--- src/rtl/tdr_bank.sv ---
// Multi-channel time-domain register: write pulses accumulate a cycle count, read replays it as a pulse.
// Optional TDR_SATURATE_EN: count saturates at 2^WIDTH-1 instead of wrapping.
module tdr_bank #(
    parameter int CHANNELS = 4,
    parameter int WIDTH    = 8
) (
    input  logic                      clk_i,
    input  logic                      rst_i,
    input  logic [CHANNELS-1:0]       we_i,
    input  logic [CHANNELS-1:0]       re_i,
    output logic [CHANNELS-1:0]       out_o,
    output logic [CHANNELS-1:0]       carry_o,
    output logic [CHANNELS-1:0]       rd_done_o,
    output logic [CHANNELS-1:0]       busy_o,
    output logic [CHANNELS*WIDTH-1:0] count_o
);

    localparam logic [WIDTH-1:0] CNT_MAX = '1;

    typedef enum logic {IDLE, READ} state_t;

    // Returns {overflow, next_count} for one write cycle.
    function automatic logic [WIDTH:0] add_one(input logic [WIDTH-1:0] cnt);
`ifdef TDR_SATURATE_EN
        if (cnt == CNT_MAX) return {1'b1, CNT_MAX};
        else                return {1'b0, cnt + 1'b1};
`else
        return {1'b0, cnt} + 1'b1;
`endif
    endfunction

    logic [CHANNELS-1:0] re_prev;

    always_ff @(posedge clk_i) begin
        if (rst_i) re_prev <= '0;
        else       re_prev <= re_i;
    end

    for (genvar c = 0; c < CHANNELS; c++) begin : g_ch
        state_t           state;
        logic [WIDTH-1:0] count;
        logic [WIDTH-1:0] dcnt;
        logic [WIDTH:0]   inc;
        logic             out_r;
        logic             carry_r;
        logic             done_r;
        logic             busy_r;

        assign inc                        = add_one(count);
        assign count_o[c*WIDTH +: WIDTH]  = count;
        assign out_o[c]                   = out_r;
        assign carry_o[c]                 = carry_r;
        assign rd_done_o[c]               = done_r;
        assign busy_o[c]                  = busy_r;

        always_ff @(posedge clk_i) begin
            if (rst_i) begin
                state   <= IDLE;
                count   <= '0;
                out_r   <= 1'b0;
                carry_r <= 1'b0;
                done_r  <= 1'b0;
                busy_r  <= 1'b0;
            end else begin
                done_r <= 1'b0;
                case (state)
                    IDLE: begin
                        // A write in the same cycle as a read edge wins; the edge is dropped.
                        if (we_i[c]) begin
                            count <= inc[WIDTH-1:0];
                            if (inc[WIDTH]) carry_r <= 1'b1;
                        end else if (re_i[c] && !re_prev[c]) begin
                            count   <= '0;
                            carry_r <= 1'b0;
                            dcnt    <= count;
                            if (count != '0) begin
                                state  <= READ;
                                out_r  <= 1'b1;
                                busy_r <= 1'b1;
                            end else begin
                                done_r <= 1'b1;
                            end
                        end
                    end
                    READ: begin
                        if (dcnt == WIDTH'(1)) begin
                            state  <= IDLE;
                            out_r  <= 1'b0;
                            busy_r <= 1'b0;
                            done_r <= 1'b1;
                        end else begin
                            dcnt <= dcnt - 1'b1;
                        end
                    end
                    default: state <= IDLE;
                endcase
            end
        end
    end

endmodule
--- config.mk ---
export PLATFORM = asap7
export DESIGN_NAME = tdr_bank
export DESIGN_NICKNAME = d
export VERILOG_FILES = /design/src/rtl/tdr_bank.sv
export SDC_FILE = /design/constraint.sdc
export NUM_CORES = 1
export LEC_CHECK = 0
export BUFFER_PORTS_ARGS = -buffer_cell BUFx2_ASAP7_75t_R
export CAP_MARGIN = 0
export CORE_AREA = 1 1 17.4 17.6
export CORNER = BC
export CTS_BUF_LIST = BUFx16f_ASAP7_75t_R
export CTS_CLUSTER_DIAMETER = 8
export DETAILED_ROUTE_END_ITERATION = 8
export DIE_AREA = 0 0 18.4 18.6
export REMOVE_ABC_BUFFERS = 1
export SLEW_MARGIN = 20
export SYNTH_ARGS = -nofsm -noshare
export SYNTH_HDL_FRONTEND = slang
export SYNTH_SLANG_ARGS = --single-unit
--- constraint.sdc ---
# times in ps, capacitances in fF
create_clock -name clk_i -period 270 [get_ports clk_i]
set_input_delay 40.5 -clock clk_i [delete_from_list [all_inputs] [get_ports clk_i]]
set_output_delay 40.5 -clock clk_i [all_outputs]
set_load 2 [all_outputs]
**Word-level counts from Yosys, hierarchy flattened**

Index checks and enable logic that the tools add are counted.

- Bits in registers: 84
- Input bits: 10
- Output and inout port bits: 48
- Logic and storage cells: 194

- Add/subtract/negate cells: 8
- Eq/ne operators: 28
- Mux-type cells: 96
- Bitwise logic cells: 5
- Reductions and logical operators: 32

Operators with widths:

| kind | number |
|---|---|
| 8-bit 2-to-1 mux | 20 |
| 8-bit case mux with 2 select lines | 4 |
| 1-bit 2-to-1 mux | 60 |
| 8-bit by 1-bit adder with 9-bit output, second input constant | 4 |
| 8-bit by 1-bit == test with 1-bit output, second input constant | 4 |
| 2-bit inequality test, second input constant | 16 |
| 4-bit AND reduction | 8 |
| 8-bit nonzero test | 4 |
| 8-bit by 1-bit subtractor with 8-bit output, second input constant | 4 |
| 1-bit case mux with 2 select lines | 12 |
| 2-bit by 1-bit inequality test with 1-bit output, second input constant | 8 |
| 3-bit AND reduction | 4 |
| 2-bit AND reduction | 4 |
| 2-bit nonzero test | 4 |
| 1-bit NOT | 5 |
| 1-bit logical AND | 4 |
| 1-bit logical NOT | 4 |

**Logic depth before layout (Yosys ltp)**

Gate-level depths: netlist of the first run.

- Depth in word-level cells: 5
- Gate-level depth with buffers: 7
- Gate-level depth less buffers: 5

**Worst setup path after synthesis of the first run**

OpenSTA, ideal clock, no wires.

- Path type: register -> register
- From: register g_ch[2].state
- To: register g_ch[2].count[6]
- Library setup time: 15.0 ps
- Arrival: 192.7 ps
- Required time: 255.0 ps
- Slack: 62.3 ps
- Cell stages (with the launch flop): 7
- Clock period less this slack: 207.7 ps
- Cells stage by stage: DFFHQNx1 -> INVx1 -> OR5x1 -> BUFx2 -> OR4x1 -> XNOR2x2 -> AND2x2

- Word-level cells in the longest chain between the ends: 2

RTL lines:

| what | RTL line | source |
|---|---|---|
| from (decl) | 40 | `state_t state;` |
| from (signal assigned) | 58 | `state <= IDLE;` |
| from (signal assigned) | 77 | `state <= READ;` |
| from (signal assigned) | 87 | `state <= IDLE;` |
| 1-bit NOT (no source line) | n/a |  |
| 2-bit AND reduction (no source line) | n/a |  |
| to (signal assigned) | 70 | `count <= inc[WIDTH-1:0];` |
| to (decl) | 41 | `logic [WIDTH-1:0] count;` |

No other way between the ends.
A chain may end at the register's enable or synchronous reset.

**Worst setup path after layout of the first run**

- From: register g_ch[2].dcnt[3]
- To: register g_ch[2].dcnt[0]

- Word-level cells in the longest chain between the ends: 3

RTL lines:

| what | RTL line | source |
|---|---|---|
| from (decl) | 42 | `logic [WIDTH-1:0] dcnt;` |
| from (signal assigned) | 75 | `dcnt <= count;` |
| from (signal assigned) | 92 | `dcnt <= dcnt - 1'b1;` |
| 8-bit by 1-bit == test with 1-bit output | 86 | `if (dcnt == WIDTH'(1)) begin` |
| 2-bit inequality test (no source line) | n/a |  |
| 4-bit AND reduction (no source line) | n/a |  |

No other way between the ends.

==> results.md, run 1 <==
- Status: finished clean
- Top cells by area, synth: DFFHQNx1 (37%), INVx1 (5.4%), AND2x2 (4.9%)
- RR Startpoint: g_ch[2].dcnt[3]
- Yosys warns: 1
- Synth cell count leaders: DFFHQNx1 (84), INVx1 (82), BUFx2 (38)
- VDD IR max: 0.00615 V
- # IOs: 58
- Crit path time final: 225 ps
- Hold Path Class: input port to flop
- 1st-pass router iterations: 4
- DR vias/cell: 7.05
- Antenna viol nets, final: 0
- Hpwl dp: 1.03 mm
- Fin Clk Skew: 3.35 ps
- Reg2reg path depth: 5
- CTS Hold Buffers Added: 0
- Area of the multi-input gates: 34.9 sq um
- Num CTS Buffers: 9
- Fin crit share: 83.5%
- Mapped Area: 66.1 sq um
- Post-synth top flop: DFFHQNx1
- Share of cells above drive strength 1: 31.7%
- Core area: 269 sq um
- Top layer in use: M5
- Power Density: 19,100 nW/um^2
- Seq/Total Area, Yosys: 37.1%
- Arrival @ worst endpoint: 253 ps
- Largest net degree at the start of global routing: 18
- Die area: 342 sq um
- M2 wire length: 632 um
- Layout area overhead: 14.0%
- Crit Path Category: flop to flop
- Drt first-iter violations: 160
- Worst Setup SP: g_ch[2].dcnt[3]
- Maxcap violations: 0
- Number of global-route vias before repair: 4,458
- Crit path capture type: flop
- Setup Buffers After CTS: 0
- Fmax: 4.44 GHz
- DR WL M3: 629 um
- Starting density of the core: 24.5%
- Filler cells: 1,214
- Total wire length: 1.40 mm
- CTS clock-pin slew for the worst setup and hold paths: 10 ps
- Design Area, Final: 75.4 sq um
- Slew @ Worst Pin: 89.3 ps
- Ys async rst share: 0%
- RSZ-0062 raised after global routing: no
- Critical R2R Capture: g_ch[2].dcnt[0]
- Crit path launch type: flop
- Register Area: 24.5 sq um
- Slew margin rel.: 72.1%
- Critical Path RT: 298 ps
- Routed vias: 4,994
- Final hold violations: 0
- Height of the die: 18.6 um
- Total Routing Usage GR: 4.97%
- Setup-failing EPs final: 0
- CTS Sinks: 84
- Drt drc: 0
- Width of the die: 18.4 um
- Slew Limit Fails: 0
- Avg Cell Area, Syn: 0.122 sq um
- Root Driver: BUFx16f
- Ant. Diodes: 0
- Largest family of logic cells by synthesized area: simple AND/OR/NAND/NOR gates
- Yosys top cell area share: 37.1%
- PortBufs: 57
- Simple-Gate Fraction of Synth Area: 27.8%
- Dpl cell area: 71.8 sq um
- CTS tree: done
- Post-synthesis compound-gate area fraction: 23.1%
- Final RePlAce weighted congestion: 0.550
- Max clock buf depth: 2
- Xor/xnor share of the synthesized area: 1.94%
- Leakage power: 48.4 nW
- End point of the critical path: g_ch[2].dcnt[0]
- Post-CTS Resized: 0
- CP max FO: 14
- Fraction of the mapped netlist area in adder cells: 0%
- R2R setup slack: 45 ps
- Setup TNS: 0 ps
- Clock latency on the worst-skew pair: 39 ps
- Post-synth cell types: 32
- Top cell type by total area after synthesis: DFFHQNx1
- Top-count cell post-synth: DFFHQNx1
- Routed WL per cell: 1.98 um
- Synth Register Bits: 84
- Total Nets Final: 592
- CTS H-tree depth: 3
- Overflow left after global routing: 0
- # rows: 61
- Cells after Synth: 543
- M4 Wirelength: 100 um
- First-pass GRT wire length: 2.23 mm
- Hold Slack: 18.7 ps
## cells by family after synthesis
| kind of cell | after synthesis |
|---|---|
| AO/OA/AOI/OAI | 132 |
| AND/OR/NAND/NOR | 196 |
| flip-flops | 84 |
| buffers and inverters | 123 |
| XOR/XNOR | 8 |
## registers in the layout, indices dropped and copies added (netlist names)
name and count:
g_ch.count 32, g_ch.dcnt 32, g_ch.busy_r 4, g_ch.carry_r 4
g_ch.done_r 4, g_ch.state 4, re_prev 4
## report_power, final
part           internal, mW  total [mW]  switching, mW
combinational         0.127       0.262          0.135
clock                 0.343       0.551          0.208
sequential            0.559       0.630         0.0711
total                  1.03        1.44          0.414
## stage by stage
stage / setup slack, ps / std cells / power [mW] / util [%]
after floorplan: 12.9 / 503 / 0.852 / -
after global placement: 50.8 / 693 / 0.900 / 26.7
after detailed placement: 48.0 / 693 / 0.902 / 26.7
after CTS: 48.6 / 708 / 1.45 / 28.0
after global routing: 39.0 / 708 / 1.48 / 28.0
final: 44.6 / 708 / 1.44 / 28.0
## cell type report
| type | instances | share of cell area, % |
|---|---|---|
| Timing Repair Buffer | 68 | 6.87 |
| Multi-Input combinational cell | 336 | 46.4 |
| Inverter | 83 | 4.88 |
| Tap cell | 122 | 4.72 |
| Clock buffer | 10 | 4.26 |
| Sequential cell | 84 | 32.5 |
| Clock inverter | 5 | 0.426 |
## how the worst min path moves through the flow
stage / from / to / slack [ps] / cells after the start
6_report: re_i[3] / re_prev[3] / 19 / 2
5_1_grt: re_i[2] / re_prev[2] / 16 / 2
4_1_cts: re_i[3] / re_prev[3] / 16 / 2
3_5_place_dp: g_ch[3].dcnt[7] / g_ch[3].dcnt[7] / 38 / 1
3_3_place_gp: g_ch[3].dcnt[7] / g_ch[3].dcnt[7] / 38 / 1
2_1_floorplan: rst_i / g_ch[0].busy_r / 35 / 1
## layer usage
layer,vias up,global-route usage [%]
M2,2725,12.2
M3,252,8.99
M6,0,0
M7,-,0
M5,0,1.57
M1,1981,-
M4,36,1.63
## critical path: stages, from the launching register on
cell and delay (ps):
DFFHQNx1 50, AND4x1 33, AND5x1 38, OAI22x1 35, OA211x2 45, AOI21x1 9
## cells in the final DEF, fill, tap and decap left out, types with 17 or more instances in the layout
master	Yosys	routed
DFFHQNx1	84	84
OAI21x1	17	17
AO21x1	26	26
AND3x1	37	37
INVx1	82	84
AND2x2	37	37
OR3x1	20	20
OA21x2	24	24
BUFx2	38	57
NAND2x1	26	26
Power figures use the tool's default switching activity.
==> inputs of run 2 (changes only) <==
==> constraint.sdc (replaced) <==
# times in ps, capacitances in fF
create_clock -name clk_i -period 222 [get_ports clk_i]
set_input_delay 33.3 -clock clk_i [delete_from_list [all_inputs] [get_ports clk_i]]
set_output_delay 33.3 -clock clk_i [all_outputs]
set_load 2 [all_outputs]
==> run 2 against run 1 <==
  * Count of clock-buffer cells in the layout did not move
  * Die area did not move
  * Clock power rose by 22%
  * Via count fell by 0.22%
==> results.md, run 2 (synthesis gave the netlist of run 1 again) <==
- Int Power: 1.27 mW
- CP Buf/Inv Count: 0
- M4 Resource Use GR: 1.58%
- Hold path start: re_i[2]
- Top delay family on crit path: compound AO/OA/AOI/OAI gates
- Core area: 269 sq um
- Num CTS Buffers: 9
- Overflow left after global routing: 0
- PortBufs: 57
- Root Driver: BUFx16f
- Largest net degree at the start of global routing: 19
- Post-Layout Cell Count: 726
- Layout area overhead: 16.5%
- Crit path capture type: flop
- Comb pwr share: 19.7%
- Die area: 342 sq um
- Setup-failing EPs final: 0
- Hpwl dp: 1.06 mm
- CTS Hold Buffers Added: 0
- Routed vias: 4,983
- Post-CTS Resized: 0
- Area of the multi-input gates: 34.9 sq um
- M4 Wirelength: 106 um
- CP max FO: 12
- Sw Share: 28.7%
- CP peak stage delay: 41 ps
- Filler cells: 1,226
- CTS clock-pin slew for the worst setup and hold paths: 13 ps
- Clock latency on the worst-skew pair: 40 ps
- Slowest-stage cell, CP: OA211x2
- GR Util M2: 12.8%
- Setup Buffers After CTS: 0
- # IOs: 58
- Maxcap violations: 0
- CTS H-tree depth: 3
- Max clock buf depth: 2
- Total Power: 1.77 mW
- Power Density: 23,000 nW/um^2
- GRT busiest layer: M2
- Crit path launch type: flop
- Worst Setup SP: g_ch[2].dcnt[5]
- Share of cells above drive strength 1: 33.6%
- Ant. Diodes: 0
- Total wire length: 1.42 mm
- Dpl cell area: 73.4 sq um
- M2 wire length: 645 um
- M3 Track Usage GR: 9.01%
- Worst-path cell chain: AND4x1 > AND5x1 > OAI22x1 > OA211x2 > AOI21x1
- Crit path time final: 202 ps
- Fin crit share: 91.2%
- Starting density of the core: 24.5%
- CTS Sinks: 84
- Routed WL per cell: 1.96 um
- Register Area: 24.5 sq um
- Final RePlAce weighted congestion: 0.550
- Hold Path Class: input port to flop
- Height of the die: 18.6 um
- Width of the die: 18.4 um
- Slew @ Worst Pin: 71.2 ps
- Psw: 0.509 mW
- CTS tree: done
- Total Routing Usage GR: 5.00%
- DR vias/cell: 6.86
- # rows: 61
- VDD IR max: 0.00918 V
- Total Nets Final: 609
- DR WL M3: 640 um
- Commonest non-fill, non-tap cells in the layout: INVx1 (85), DFFHQNx1 (84), BUFx2 (57)
- Drt first-iter violations: 161
- Clk pwr share: 38.0%
- Slew margin rel.: 77.8%
- Slew Limit Fails: 0
- Fin Clk Skew: 4.13 ps
- Fmax: 4.94 GHz
- Number of global-route vias before repair: 4,469
- Leading cell type in the layout, fill and taps excluded: INVx1
- Design Area, Final: 77.0 sq um
- Sequential Power Share: 42.4%
- Critical Path RT: 248 ps
- Antenna viol nets, final: 0
- Crit Path Category: flop to flop
- Leakage power: 50.5 nW
- Largest registers: g_ch.count: 32 flops, g_ch.dcnt: 32 flops
- Inst Count DP: 710
- First-pass GRT wire length: 2.24 mm
- Arrival @ worst endpoint: 229 ps
- Status: finished clean
- Drt drc: 0
- 1st-pass router iterations: 3
- RSZ-0062 raised after global routing: no
- RR Startpoint: g_ch[2].dcnt[5]
- Final hold violations: 0
-- run 2: cell types whose count changed in the layout (fill, tap and decap cells not counted) --
cell    before  now
INVx1       84   85
BUFx6f       1    3
BUFx3       10   25
-- run 2: worst paths after layout --
path                                         to  cells after the start  slack [ps]
worst max register to register  g_ch[2].dcnt[0]                      5          20
worst min-delay path                 re_prev[2]                      2          11
worst min register to register  g_ch[3].dcnt[7]                      1          39
worst max-delay path            g_ch[2].dcnt[0]                      5          20
-- run 2: power groups by stage --
stage	clock network (mW)	registers, mW	logic (mW)
floorplan	0	0.773	0.263
global placement	0	0.767	0.348
detailed placement	0	0.766	0.348
CTS	0.681	0.752	0.349
global route	0.694	0.756	0.366
finish	0.674	0.752	0.349
-- run 2: cell type report --
class / instances / area share, %
Multi-Input combinational cell: 336 / 45.4
Inverter: 83 / 4.77
Sequential cell: 84 / 31.8
Clock inverter: 6 / 0.473
Timing Repair Buffer: 85 / 8.80
Clock buffer: 10 / 4.17
Tap cell: 122 / 4.62
-- run 2: through the flow --
stage / TNS, ps / worst slack (ps) / util [%] / hold WS [ps]
after floorplan: -373 / -35.1 / - / 28.0
after global placement: 0 / 21.5 / 27.3 / 38.0
after global routing: 0 / 14.4 / 28.6 / 10.9
after CTS: 0 / 19.3 / 28.6 / 9.20
final: 0 / 19.6 / 28.6 / 10.5
after detailed placement: 0 / 20.5 / 27.3 / 37.9
-- run 2: per-layer routing --
layer / part of all wire (%) / vias to the layer above
M3: 45 / 251
M1: - / 2016
M6: 0 / 0
M2: 45 / 2680
M7: 0 / -
M5: 1.9 / 0
M4: 7.5 / 36
==> inputs of run 3 (changes only) <==
--- a/config.mk
+++ b/config.mk
@@ -9,7 +9,7 @@
 export CAP_MARGIN = 0
 export CORE_AREA = 1 1 17.4 17.6
 export CORNER = BC
-export CTS_BUF_LIST = BUFx16f_ASAP7_75t_R
+export CTS_BUF_LIST = BUFx2_ASAP7_75t_R
 export CTS_CLUSTER_DIAMETER = 8
 export DETAILED_ROUTE_END_ITERATION = 8
 export DIE_AREA = 0 0 18.4 18.6
==> run 3 against run 2 <==
  * Wire length down 0.21%
  * Die area unchanged
  * Power down 22%
  * Clock skew up 1.6 ps
  * Critical path type unchanged
==> results.md, run 3 (synthesis gave the netlist of run 1 again) <==
- CTS Sinks: 84
- Filler cells: 1,220
- Int Power: 0.924 mW
- PortBufs: 57
- Fmax: 4.86 GHz
- Worst hold stages: 2
- Hold Path Class: input port to flop
- Final RePlAce weighted congestion: 0.550
- Arrival @ worst endpoint: 244 ps
- Comb pwr share: 25.2%
- Antenna viol nets, final: 0
- Core area: 269 sq um
- Crit Path Category: flop to flop
- Fin Clk Skew: 5.73 ps
- Crit path capture type: flop
- Power Density: 18,500 nW/um^2
- Ant. Diodes: 0
- Sw Share: 33.5%
- CP max FO: 12
- Width of the die: 18.4 um
- Root Driver: BUFx2
- WHS Endpoint: g_ch[0].busy_r
- Psw: 0.465 mW
- Routed WL per cell: 1.94 um
- Hold path start: rst_i
- Slew @ Worst Pin: 71.7 ps
- Design Area, Final: 74.9 sq um
- Crit path launch type: flop
- DR vias/cell: 6.80
- Largest registers: g_ch.count: 32 flops, g_ch.dcnt: 32 flops
- # rows: 61
- Max clock buf depth: 2
- Number of global-route vias before repair: 4,474
- Crit path time final: 206 ps
- Drt first-iter violations: 156
- Post-CTS Resized: 0
- Setup Buffers After CTS: 0
- Total Routing Usage GR: 5.02%
- Status: finished clean
- Commonest non-fill, non-tap cells in the layout: DFFHQNx1 (84), INVx1 (82), BUFx2 (73)
- CTS tree: done
- CTS Hold Buffers Added: 4
- Slew Limit Fails: 0
- RSZ-0062 raised after global routing: no
- Routed vias: 4,965
- Clock latency on the worst-skew pair: 51 ps
- 1st-pass router iterations: 3
- Fin worst setup slack: 16.4 ps
- Critical Path RT: 261 ps
- Place WS: 20.5 ps
- Total Nets Final: 613
- Critical R2R Capture: g_ch[2].dcnt[0]
- Fin crit share: 92.6%
- R2R setup slack: 16 ps
- Clk pwr share: 21.2%
- Final hold violations: 0
- Share of cells above drive strength 1: 34.5%
- M4 Resource Use GR: 1.56%
- Drt drc: 0
- Leading cell type in the layout, fill and taps excluded: DFFHQNx1
- Reg2reg path depth: 5
- Maxcap violations: 0
- Largest net degree at the start of global routing: 19
- Starting density of the core: 24.5%
- M3 Track Usage GR: 9.04%
- Total wire length: 1.42 mm
- Dpl cell area: 73.4 sq um
- Leakage power: 47.9 nW
- VDD IR max: 0.00481 V
- First-pass GRT wire length: 2.25 mm
- CTS clock-pin slew for the worst setup and hold paths: 32 ps
- Num CTS Buffers: 9
- Sequential Power Share: 53.6%
- Height of the die: 18.6 um
- CTS H-tree depth: 3
- Hpwl dp: 1.06 mm
- GR Util M2: 12.8%
- Slew margin rel.: 77.6%
- RR Startpoint: g_ch[2].dcnt[5]
- GRT busiest layer: M2
- Layout area overhead: 13.3%
- # IOs: 58
- Overflow left after global routing: 0
- Die area: 342 sq um
- Setup-failing EPs final: 0
## run 3: cell types whose count changed in the layout (fill, tap and decap cells not counted)
cell / delta
INVx1: -3
INVx4: +1
BUFx2: +16
BUFx16f: -10
## run 3: how the worst max path moves through the flow
stage / slack (ps) / from / endpoint / depth (start not counted)
final: 16 / g_ch[2].dcnt[5] / g_ch[2].dcnt[0] / 5
after global routing: 9 / g_ch[2].dcnt[6] / g_ch[2].dcnt[0] / 5
after CTS: 15 / g_ch[2].dcnt[6] / g_ch[2].dcnt[0] / 5
after detailed placement: 20 / we_i[1] / g_ch[1].count[6] / 6
after global placement: 22 / we_i[1] / g_ch[1].count[6] / 6
after floorplan: -35 / g_ch[2].state / g_ch[2].count[6] / 5
## run 3: routing by layer
layer / up-vias / wire length, um
M1: 2024 / -
M2: 2688 / 649
M3: 218 / 641
M4: 35 / 97
M5: 0 / 28
M6: 0 / 0
M7: - / 0
## run 3: worst max-delay path, cell delays in order, from the launching register on
cell,delay [ps]
DFFHQNx1,44
AND4x1,30
AND5x1,38
OAI22x1,30
OA211x2,42
AOI21x1,9
## run 3: layout make-up
| type | count | area (sq um) | share of cell area, % |
|---|---|---|---|
| multi-input cells | 336 | 34.9 | 46.6 |
| flip-flops and latches | 84 | 24.5 | 32.7 |
| repair buffers | 89 | 7.07 | 9.44 |
| inverters | 83 | 3.67 | 4.90 |
| well taps | 122 | 3.56 | 4.75 |
| clock buffers | 12 | 0.875 | 1.17 |
| clock inverters | 4 | 0.321 | 0.428 |
## run 3: through the flow
stage	TNS, ps	hold slack [ps]	total power [mW]	cells	utilization [%]
after CTS	0	4.44	1.40	730	27.8
after global placement	0	38.0	1.11	710	27.3
after global routing	0	3.48	1.43	730	27.8
after floorplan	-373	28.0	1.04	503	-
after detailed placement	0	37.9	1.11	710	27.3
final	0	6.28	1.39	730	27.8
## run 3: power groups by stage
| stage | registers, mW | logic (mW) | clock network [mW] |
|---|---|---|---|
| 6_report | 0.745 | 0.350 | 0.295 |
| 3_3_place_gp | 0.767 | 0.348 | 0 |
| 4_1_cts | 0.745 | 0.350 | 0.300 |
| 3_5_place_dp | 0.766 | 0.348 | 0 |
| 2_1_floorplan | 0.773 | 0.263 | 0 |
| 5_1_grt | 0.751 | 0.367 | 0.315 |
